File: src/rtl/demux32_8.sv
// Word-to-byte serializer: 32-bit words in, four MSB-first bytes out on clk_4f.
// Latency: first byte one edge after a push into an empty, idle block.
// Backpressure: ready_out drops while the word FIFO holds DEPTH words.
module word_fifo #(
  parameter int W     = 32,
  parameter int DEPTH = 4
) (
  input  logic                     clk,
  input  logic                     rst_n,
  input  logic                     push,
  input  logic [W-1:0]             push_dat,
  input  logic                     pop,
  output logic [W-1:0]             head_dat,
  output logic [$clog2(DEPTH):0]   count
);
  localparam int AW = $clog2(DEPTH);

  logic [W-1:0]  mem [DEPTH];
  logic [AW-1:0] wr_ptr;
  logic [AW-1:0] rd_ptr;

  // Storage carries no reset; only pointers and count define contents.
  always_ff @(posedge clk) begin
    if (push) mem[wr_ptr] <= push_dat;
  end

  always_ff @(posedge clk or negedge rst_n) begin
    if (!rst_n) begin
      wr_ptr <= '0;
      rd_ptr <= '0;
      count  <= '0;
    end else begin
      if (push) wr_ptr <= wr_ptr + 1'b1;
      if (pop)  rd_ptr <= rd_ptr + 1'b1;
      case ({push, pop})
        2'b10:   count <= count + 1'b1;
        2'b01:   count <= count - 1'b1;
        default: count <= count;
      endcase
    end
  end

  assign head_dat = mem[rd_ptr];
endmodule

module demux32_8 #(
  parameter int DEPTH = 4
) (
  input  logic                     clk_4f,
  input  logic                     reset,
  input  logic [31:0]              data_in,
  input  logic                     valid_in,
  output logic                     ready_out,
  output logic [7:0]               data_out,
  output logic                     valid_out,
  output logic [$clog2(DEPTH):0]   fifo_count
);
  localparam int CW = $clog2(DEPTH) + 1;

  typedef enum logic {IDLE, SHIFT} state_t;

  state_t      state;
  state_t      state_nxt;
  logic        push;
  logic        pop;
  logic [31:0] head_dat;
  logic [31:0] shreg;
  logic [1:0]  byte_idx;

  // Full check uses the pre-edge count, so a full FIFO refuses even on a pop edge.
  assign ready_out = reset && (fifo_count < CW'(DEPTH));
  assign push      = valid_in && ready_out;

  word_fifo #(.W(32), .DEPTH(DEPTH)) u_fifo (
    .clk      (clk_4f),
    .rst_n    (reset),
    .push     (push),
    .push_dat (data_in),
    .pop      (pop),
    .head_dat (head_dat),
    .count    (fifo_count)
  );

  always_ff @(posedge clk_4f or negedge reset) begin
    if (!reset) state <= IDLE;
    else        state <= state_nxt;
  end

  always_comb begin
    pop       = 1'b0;
    state_nxt = state;
    unique case (state)
      IDLE: begin
        if (fifo_count != '0) begin
          pop       = 1'b1;
          state_nxt = SHIFT;
        end
      end
      SHIFT: begin
        // Last byte on the wire: chain straight into the next word if one is waiting.
        if (byte_idx == 2'd3) begin
          if (fifo_count != '0) pop = 1'b1;
          else                  state_nxt = IDLE;
        end
      end
      default: state_nxt = IDLE;
    endcase
  end

  // byte_idx tracks which byte of the current word is on data_out.
  always_ff @(posedge clk_4f or negedge reset) begin
    if (!reset) begin
      shreg     <= '0;
      data_out  <= 8'h00;
      valid_out <= 1'b0;
      byte_idx  <= 2'd0;
    end else if (pop) begin
      shreg     <= {head_dat[23:0], 8'h00};
      data_out  <= head_dat[31:24];
      valid_out <= 1'b1;
      byte_idx  <= 2'd0;
    end else if (state == SHIFT && byte_idx != 2'd3) begin
      shreg     <= {shreg[23:0], 8'h00};
      data_out  <= shreg[31:24];
      valid_out <= 1'b1;
      byte_idx  <= byte_idx + 2'd1;
    end else begin
      data_out  <= 8'h00;
      valid_out <= 1'b0;
      byte_idx  <= 2'd0;
    end
  end
endmodule

File: config.mk
export PLATFORM = asap7
export DESIGN_NAME = demux32_8
export DESIGN_NICKNAME = d
export VERILOG_FILES = /design/src/rtl/demux32_8.sv
export SDC_FILE = /design/constraint.sdc
export NUM_CORES = 1
export LEC_CHECK = 0
export ABC_AREA = 1
export BUFFER_PORTS_ARGS = -buffer_cell BUFx4_ASAP7_75t_R
export CAP_MARGIN = 0
export CORE_AREA = 1 1 15.2 15.4
export CORNER = BC
export CTS_CLUSTER_SIZE = 20
export DETAILED_ROUTE_END_ITERATION = 10
export DIE_AREA = 0 0 16.2 16.4
export PLACE_DENSITY = 0.87
export SLEW_MARGIN = 20
export SYNTH_ARGS = -nofsm -noshare
export SYNTH_HDL_FRONTEND = slang
export SYNTH_SLANG_ARGS = --single-unit
File: constraint.sdc
# times in ps, capacitances in fF
create_clock -name clk_4f -period 190 [get_ports clk_4f]
set_clock_uncertainty 15 [all_clocks]
set_input_delay 0 -clock clk_4f [delete_from_list [all_inputs] [get_ports clk_4f]]
set_output_delay 0 -clock clk_4f [all_outputs]
set_load 1 [all_outputs]
==> flow_summary_export.csv, run 1 <==
group,metric,value,unit
clock_network,cts_tree,"done",
placed_design,place_congestion,0.5335,
worst_setup_path,crit_start,"u_fifo.count[2]",
worst_setup_path,cp_max_fo,24,
floorplanning,fp.dieH,16.40,um
worst_hold_path,min_path_type,"in2async",
outcome,status,"finished with violations",
placed_design,numPortBuffers,47,
finish,nets,1051,
clock_network,clk_latency,65,ps
global_routing,grt_pass1_wl,3571,um
yosys,avgSynthCellArea,0.1438,um2
power_and_ir_drop,irDropWorstVdd,15040,uV
sta,slew_headroom,57.25,%
worst_setup_path,worstSetupPathType,"reg2reg",
placed_design,hpwl,1317,um
clock_network,cts-root-buf,"BUFx4",
yosys,synth-main-ff-cell,"DFFHQNx1",
drt,drt_iter0_drc,173,
drt,wl,2296,um
clock_network,htreeDepth,4,
yosys,yosys_warnings,1,
power_and_ir_drop,p_leak,0.08252,uW
power_and_ir_drop,seq_power_share,39.4,%
sta,final.period_utilization,104.2,%
drt,num_vias,7765,
yosys,synth_comb_area_leader,"compound AO/OA/AOI/OAI gates",
worst_setup_path,rrSetupSlack,-8,ps
finish,drive_gt1_share,44.30,%
drt,drt-wirelength-per-cell,2.026,um
sta,rsz0062_at_grt,"true",
finish,final-seq-area,53.25,um2
floorplanning,die_x,16.20,um
yosys,yosysMostFrequentCell,"AO21x1",
worst_setup_path,startpoint_type,"flip-flop",
floorplanning,initial_core_util,53.36,%
power_and_ir_drop,pwr-share-comb,45.0,%
drt,drcViolationCount,0,
drt,dr.pass1.iters,4,
outcome,violations,"negative setup slack",
power_and_ir_drop,internal-power,5234,uW
drt,ant_nets,0,
sta,fmax,5.052,GHz
power_and_ir_drop,power,7912,uW
finish,antennaDiodeCount,0,
yosys,netlist.area_leader.share,34.55,%
clock_network,cts_buffer_depth,2,
floorplanning,ios,48,
yosys,netlist_area,108.0,um2
global_routing,grt_pass1_vias,7287,
yosys,synthCells,751,
yosys,ys_seq_area_share,49.29,%
yosys,ys_top_cells_by_area,"DFFHQNx1, AO21x1, DFFASRHQNx1",
global_routing,track_usage,10.51,%
worst_setup_path,crit_required,229,ps
power_and_ir_drop,power_density,56790,mW/mm2
yosys,synth_compound_area_share,28.79,%
drt,via_per_inst,6.853,
finish,num-fill-cells,812,
worst_setup_path,arrival,237,ps
worst_setup_path,r2r-start,"u_fifo.count[2]",
power_and_ir_drop,p_sw,2679,uW
yosys,yosys.area.top_type,"DFFHQNx1",
yosys,synth-xor-area-share,1.039,%
power_and_ir_drop,sw_frac_of_total,33.85,%
clock_network,clkSlewWorstSetupHoldPaths,12,ps
floorplanning,rows,53,
sta,tightestPinTransition,136.8,ps
finish,area_delta_synth_final,28.98,%
sta,setup_ws,-7.938,ps
yosys,async_reset_ff_share,24.71,%
sta,period_needed,197.9,ps
floorplanning,dieArea,265.7,um2
floorplanning,core-area,202.5,um2
global_routing,grt_remaining_overflow,0,
finish,multiInputGateArea,51.64,um2
clock_network,clock-sinks,170,
sta,setup_viol,12,
power_and_ir_drop,pwr-share-clk,15.6,%
worst_setup_path,cp-end-kind,"flip-flop",
run,drv_cap,0,
yosys,ys_seq_elements,170,
global_routing,grt_max_degree,43,
yosys,yosys.area_share.simple,13.78,%
sta,final_hold_viol_count,0,
sta,finalMaxSlewViolations,0,
yosys,ys_types,24,
clock_network,numCtsBuffers,17,
yosys,yosys-top-cells-count,"AO21x1, DFFHQNx1, NAND2x1",
yosys,synth_fa_ha_area_share,0,%
sta,whs,1.807,ps
kinds of logic after synthesis:
kind of cell,Yosys count
other,1
buffers and inverters,79
flip-flops,170
AO/OA/AOI/OAI,327
AND/OR/NAND/NOR,167
XOR/XNOR,7
routing by layer:
layer | up-vias | GRT usage [%] | wire length (um)
M7 | - | 0 | 0
M6 | 0 | 0 | 0
M5 | 0 | 2.761 | 60
M4 | 50 | 2.318 | 230
M3 | 491 | 23.31 | 1234
M2 | 4206 | 22.57 | 770
M1 | 3018 | - | -
what timing repair did:
action                                  CTS  global route
gates cloned                              0             3
hold buffers                            166             0
resized for setup                         2            31
endpoints found under the setup margin   31            87
pin swaps                                 0             5
hold endpoints to repair                174             0
setup buffers                             0             1
state kept, by name, indices dropped and copies added, names as in the netlist:
| register | cells |
|---|---|
| u_fifo.mem | 128 |
| shreg | 24 |
| data_out | 8 |
| u_fifo.count | 3 |
| byte_idx | 2 |
| u_fifo.rd_ptr | 2 |
| u_fifo.wr_ptr | 2 |
| state | 1 |
cells in the final DEF, fill, tap and decap left out:
cell,Yosys,final
INVx1,20,19
NOR2x2,0,56
OA21x2,65,65
NAND2x2,1,15
INVx2,1,3
AOI21x1,2,2
BUFx6f,10,17
NAND3x2,0,1
DFFHQNx1,128,128
BUFx24,0,2
BUFx4,0,49
INVx5,0,1
INVx3,0,3
XOR2x2,7,7
OA22x2,10,10
DFFASRHQNx1,42,42
BUFx12f,8,3
AND3x2,0,2
NAND2x1,84,70
AND2x2,1,1
NOR3x1,2,2
BUFx2,25,168
BUFx3,15,23
BUFx10,0,16
BUFx4f,0,7
OR2x6,0,2
BUFx12,0,3
AO21x1,225,225
TIEHIx1,1,42
NOR2x1,73,17
OAI21x1,19,19
AND3x4,0,1
OAI22x1,6,6
power groups by stage:
stage	registers (uW)	clock network [uW]	logic, uW
after detailed placement	3120	0	3340
after global routing	3150	1270	3690
final	3120	1230	3560
after global placement	3110	0	3290
after floorplan	3070	0	2980
after CTS	3080	1220	3430
critical path, cell delays in order, from the launching register on:
cell	delay (ps)
DFFASRHQNx1	47
AND3x4	27
NAND2x2	9
OR2x6	22
BUFx12f	15
NAND2x2	17
OA21x2	17
worst paths after layout:
check                                    endpoint  depth (start not counted)
worst max-delay path            u_fifo.mem[3][17]                          6
worst min-delay path                  data_out[1]                          5
worst max register to register  u_fifo.mem[3][17]                          6
worst min register to register        data_out[0]                          1
max in group asynchronous               shreg[15]                          5
min in group clk_4f              u_fifo.mem[2][2]                          7
stage by stage:
step	std cells	worst slack, ps	instance area, um2	TNS, ps	utilization, %
after global routing	1133	-6.431	139.3	-64.85	68.82
after floorplan	792	-13.05	114.2	-1107	-
after CTS	1129	1.646	137.2	0	67.77
after detailed placement	933	-4.824	119.8	-196.2	59.17
final	1133	-7.938	139.3	-32.40	68.82
after global placement	933	-3.916	119.8	-91.28	59.17
layout make-up:
| class | count | share of cell area, % |
|---|---|---|
| repair buffers | 263 | 16.72 |
| well taps | 106 | 2.219 |
| tie cells | 42 | 1.319 |
| multi-input cells | 501 | 37.07 |
| clock inverters | 5 | 0.2616 |
| inverters | 21 | 0.6907 |
| clock buffers | 25 | 3.506 |
| flip-flops and latches | 170 | 38.22 |
No activity file was read; power rests on OpenSTA's default activity.
==> run 2, diff against run 1 <==
Settings changed: CORE_AREA 1 1 15.2 15.4 to 1 1 17.8 18, DIE_AREA 0 0 16.2 16.4 to 0 0 18.8 19, PLACE_DENSITY 0.87 to 0.69.
==> flow_summary_export.csv, run 2 (same netlist as run 1, synthesis figures left out) <==
group,metric,value,unit
outcome,status,"finished with violations",
outcome,violations,"negative setup slack",
power_and_ir_drop,internal-power,5309,uW
finish,area_delta_synth_final,29.79,%
drt,drt-wirelength-per-cell,1.816,um
floorplanning,fp.dieH,19,um
drt,drt_iter0_drc,84,
global_routing,grt_pass1_vias,6991,
worst_hold_path,hold_depth,7,
finish,layout_common_cells,"AO21x1, BUFx2, DFFHQNx1",
sta,whs,3.208,ps
floorplanning,dieArea,357.2,um2
finish,num-fill-cells,1362,
finish,layout_commonest_cell,"AO21x1",
power_and_ir_drop,p_sw,2631,uW
finish,largest_register_ffs,128,
sta,setup_tns,-80.35,ps
clock_network,clk_latency,63,ps
placed_design,numPortBuffers,47,
sta,tightestPinTransition,138.1,ps
floorplanning,initial_core_util,38.55,%
worst_setup_path,startpoint_type,"flip-flop",
floorplanning,die_x,18.80,um
floorplanning,rows,62,
drt,wl,2108,um
floorplanning,core-area,280.2,um2
finish,antennaDiodeCount,0,
clock_network,numCtsBuffers,17,
power_and_ir_drop,power_density,56630,mW/mm2
drt,ant_nets,0,
clock_network,cts_buffer_depth,2,
sta,finalMaxSlewViolations,0,
worst_setup_path,reg2reg_depth,6,
power_and_ir_drop,seq_power_share,38.7,%
clock_network,clock-sinks,170,
global_routing,track_usage,7.476,%
worst_setup_path,arrival,233,ps
power_and_ir_drop,pwr-share-clk,16.0,%
finish,fin_area,140.2,um2
finish,multiInputGateArea,50.86,um2
finish,final-seq-area,53.25,um2
worst_hold_path,min_path_type,"in2reg",
drt,top_layer,"M5",
power_and_ir_drop,sw_frac_of_total,33.13,%
clock_network,cts_tree,"done",
worst_setup_path,cp_max_fo,36,
worst_setup_path,worstSetupPathType,"reg2reg",
placed_design,placed_cells,954,
global_routing,grt_pass1_wl,3428,um
global_routing,grt_max_degree,43,
worst_setup_path,cp-end-kind,"flip-flop",
power_and_ir_drop,irDropWorstVdd,14520,uV
global_routing,grt_remaining_overflow,0,
finish,drive_gt1_share,43.59,%
sta,fmax,4.982,GHz
power_and_ir_drop,power,7939,uW
clock_network,cts-root-buf,"BUFx4",
placed_design,hpwl,1370,um
drt,via_per_inst,6.429,
worst_setup_path,crit_required,223,ps
drt,wl_m3,1055,um
finish,largest_register,"u_fifo.mem",
run,drv_cap,0,
drt,wl_m4,148,um
sta,setup_ws,-10.72,ps
finish,top_regs,"u_fifo.mem x128, shreg x24, data_out x8",
finish,nets,1059,
sta,period_needed,200.7,ps
sta,setup_viol,13,
sta,final.period_utilization,105.6,%
sta,rsz0062_at_grt,"true",
placed_design,place_congestion,0.5370,
floorplanning,ios,48,
drt,dr.pass1.iters,3,
drt,num_vias,7464,
power_and_ir_drop,p_leak,0.08252,uW
power_and_ir_drop,pwr-share-comb,45.3,%
placed_design,place_area,120.8,um2
finish,instances_no_fill,1161,
clock_network,htreeDepth,4,
drt,m2_length,860,um
clock_network,clkSlewWorstSetupHoldPaths,13,ps
sta,slew_headroom,56.84,%
sta,final_hold_viol_count,0,
drt,drcViolationCount,0,
run 2: cell types whose count changed in the layout (fill, tap and decap cells not counted), sizes merged:
cell	previous run	this run
INV	26	29
BUF	288	295
run 2: metrics by stage:
| stage | util, % | setup WS [ps] |
|---|---|---|
| 2_1_floorplan | - | -13.05 |
| 3_3_place_gp | 43.11 | -5.207 |
| 3_5_place_dp | 43.11 | -8.331 |
| 4_1_cts | 49.73 | -0.1440 |
| 5_1_grt | 50.03 | -4.213 |
| 6_report | 50.03 | -10.72 |
run 2: area by class of cell:
class,count,area share [%]
Multi-Input combinational cell,501,36.27
Clock inverter,8,0.4680
Tie cell,42,1.310
Sequential cell,170,37.98
Inverter,21,0.6968
Clock buffer,24,3.484
Timing Repair Buffer,271,17.21
Tap cell,124,2.579
run 2: repair_timing:
action | 4_1_cts | 5_1_grt
endpoints found under the setup margin | 80 | 93
pin swaps | 1 | 5
resized for setup | 2 | 15
hold buffers | 169 | 0
cloned | 0 | 0
hold endpoints to repair | 174 | 0
setup buffers | 5 | 1
run 2: path summary, 6_finish.rpt:
| path | startpoint | endpoint | slack, ps |
|---|---|---|---|
| max | u_fifo.rd_ptr[0] | shreg[28] | -11 |
| min | data_in[25] | u_fifo.mem[2][25] | 3 |
| max reg2reg | u_fifo.rd_ptr[0] | shreg[28] | -11 |
| min reg2reg | shreg[27] | data_out[3] | 20 |
| max in group asynchronous | reset | shreg[15] | 110 |
| min in group asynchronous | reset | data_out[1] | 13 |
run 2: metal layers:
| layer | GRT usage [%] | vias to the layer above |
|---|---|---|
| M7 | 0 | - |
| M2 | 18.36 | 4090 |
| M1 | - | 3036 |
| M4 | 1.743 | 42 |
| M6 | 0 | 0 |
| M5 | 1.744 | 0 |
| M3 | 14.72 | 296 |
run 2: worst max-delay path: stages, from the launching register on:
cell,delay [ps]
DFFASRHQNx1,44
BUFx3,18
BUFx6f,16
AO21x1,25
AO21x1,18
NAND2x1,14
AO21x1,16
run 2: power groups by stage:
stage | combinational, uW | sequential, uW | clock, uW
final | 3590 | 3070 | 1270
after global routing | 3750 | 3110 | 1320
after CTS | 3540 | 3070 | 1280
after detailed placement | 3390 | 3110 | 0
after global placement | 3370 | 3110 | 0
after floorplan | 2980 | 3070 | 0
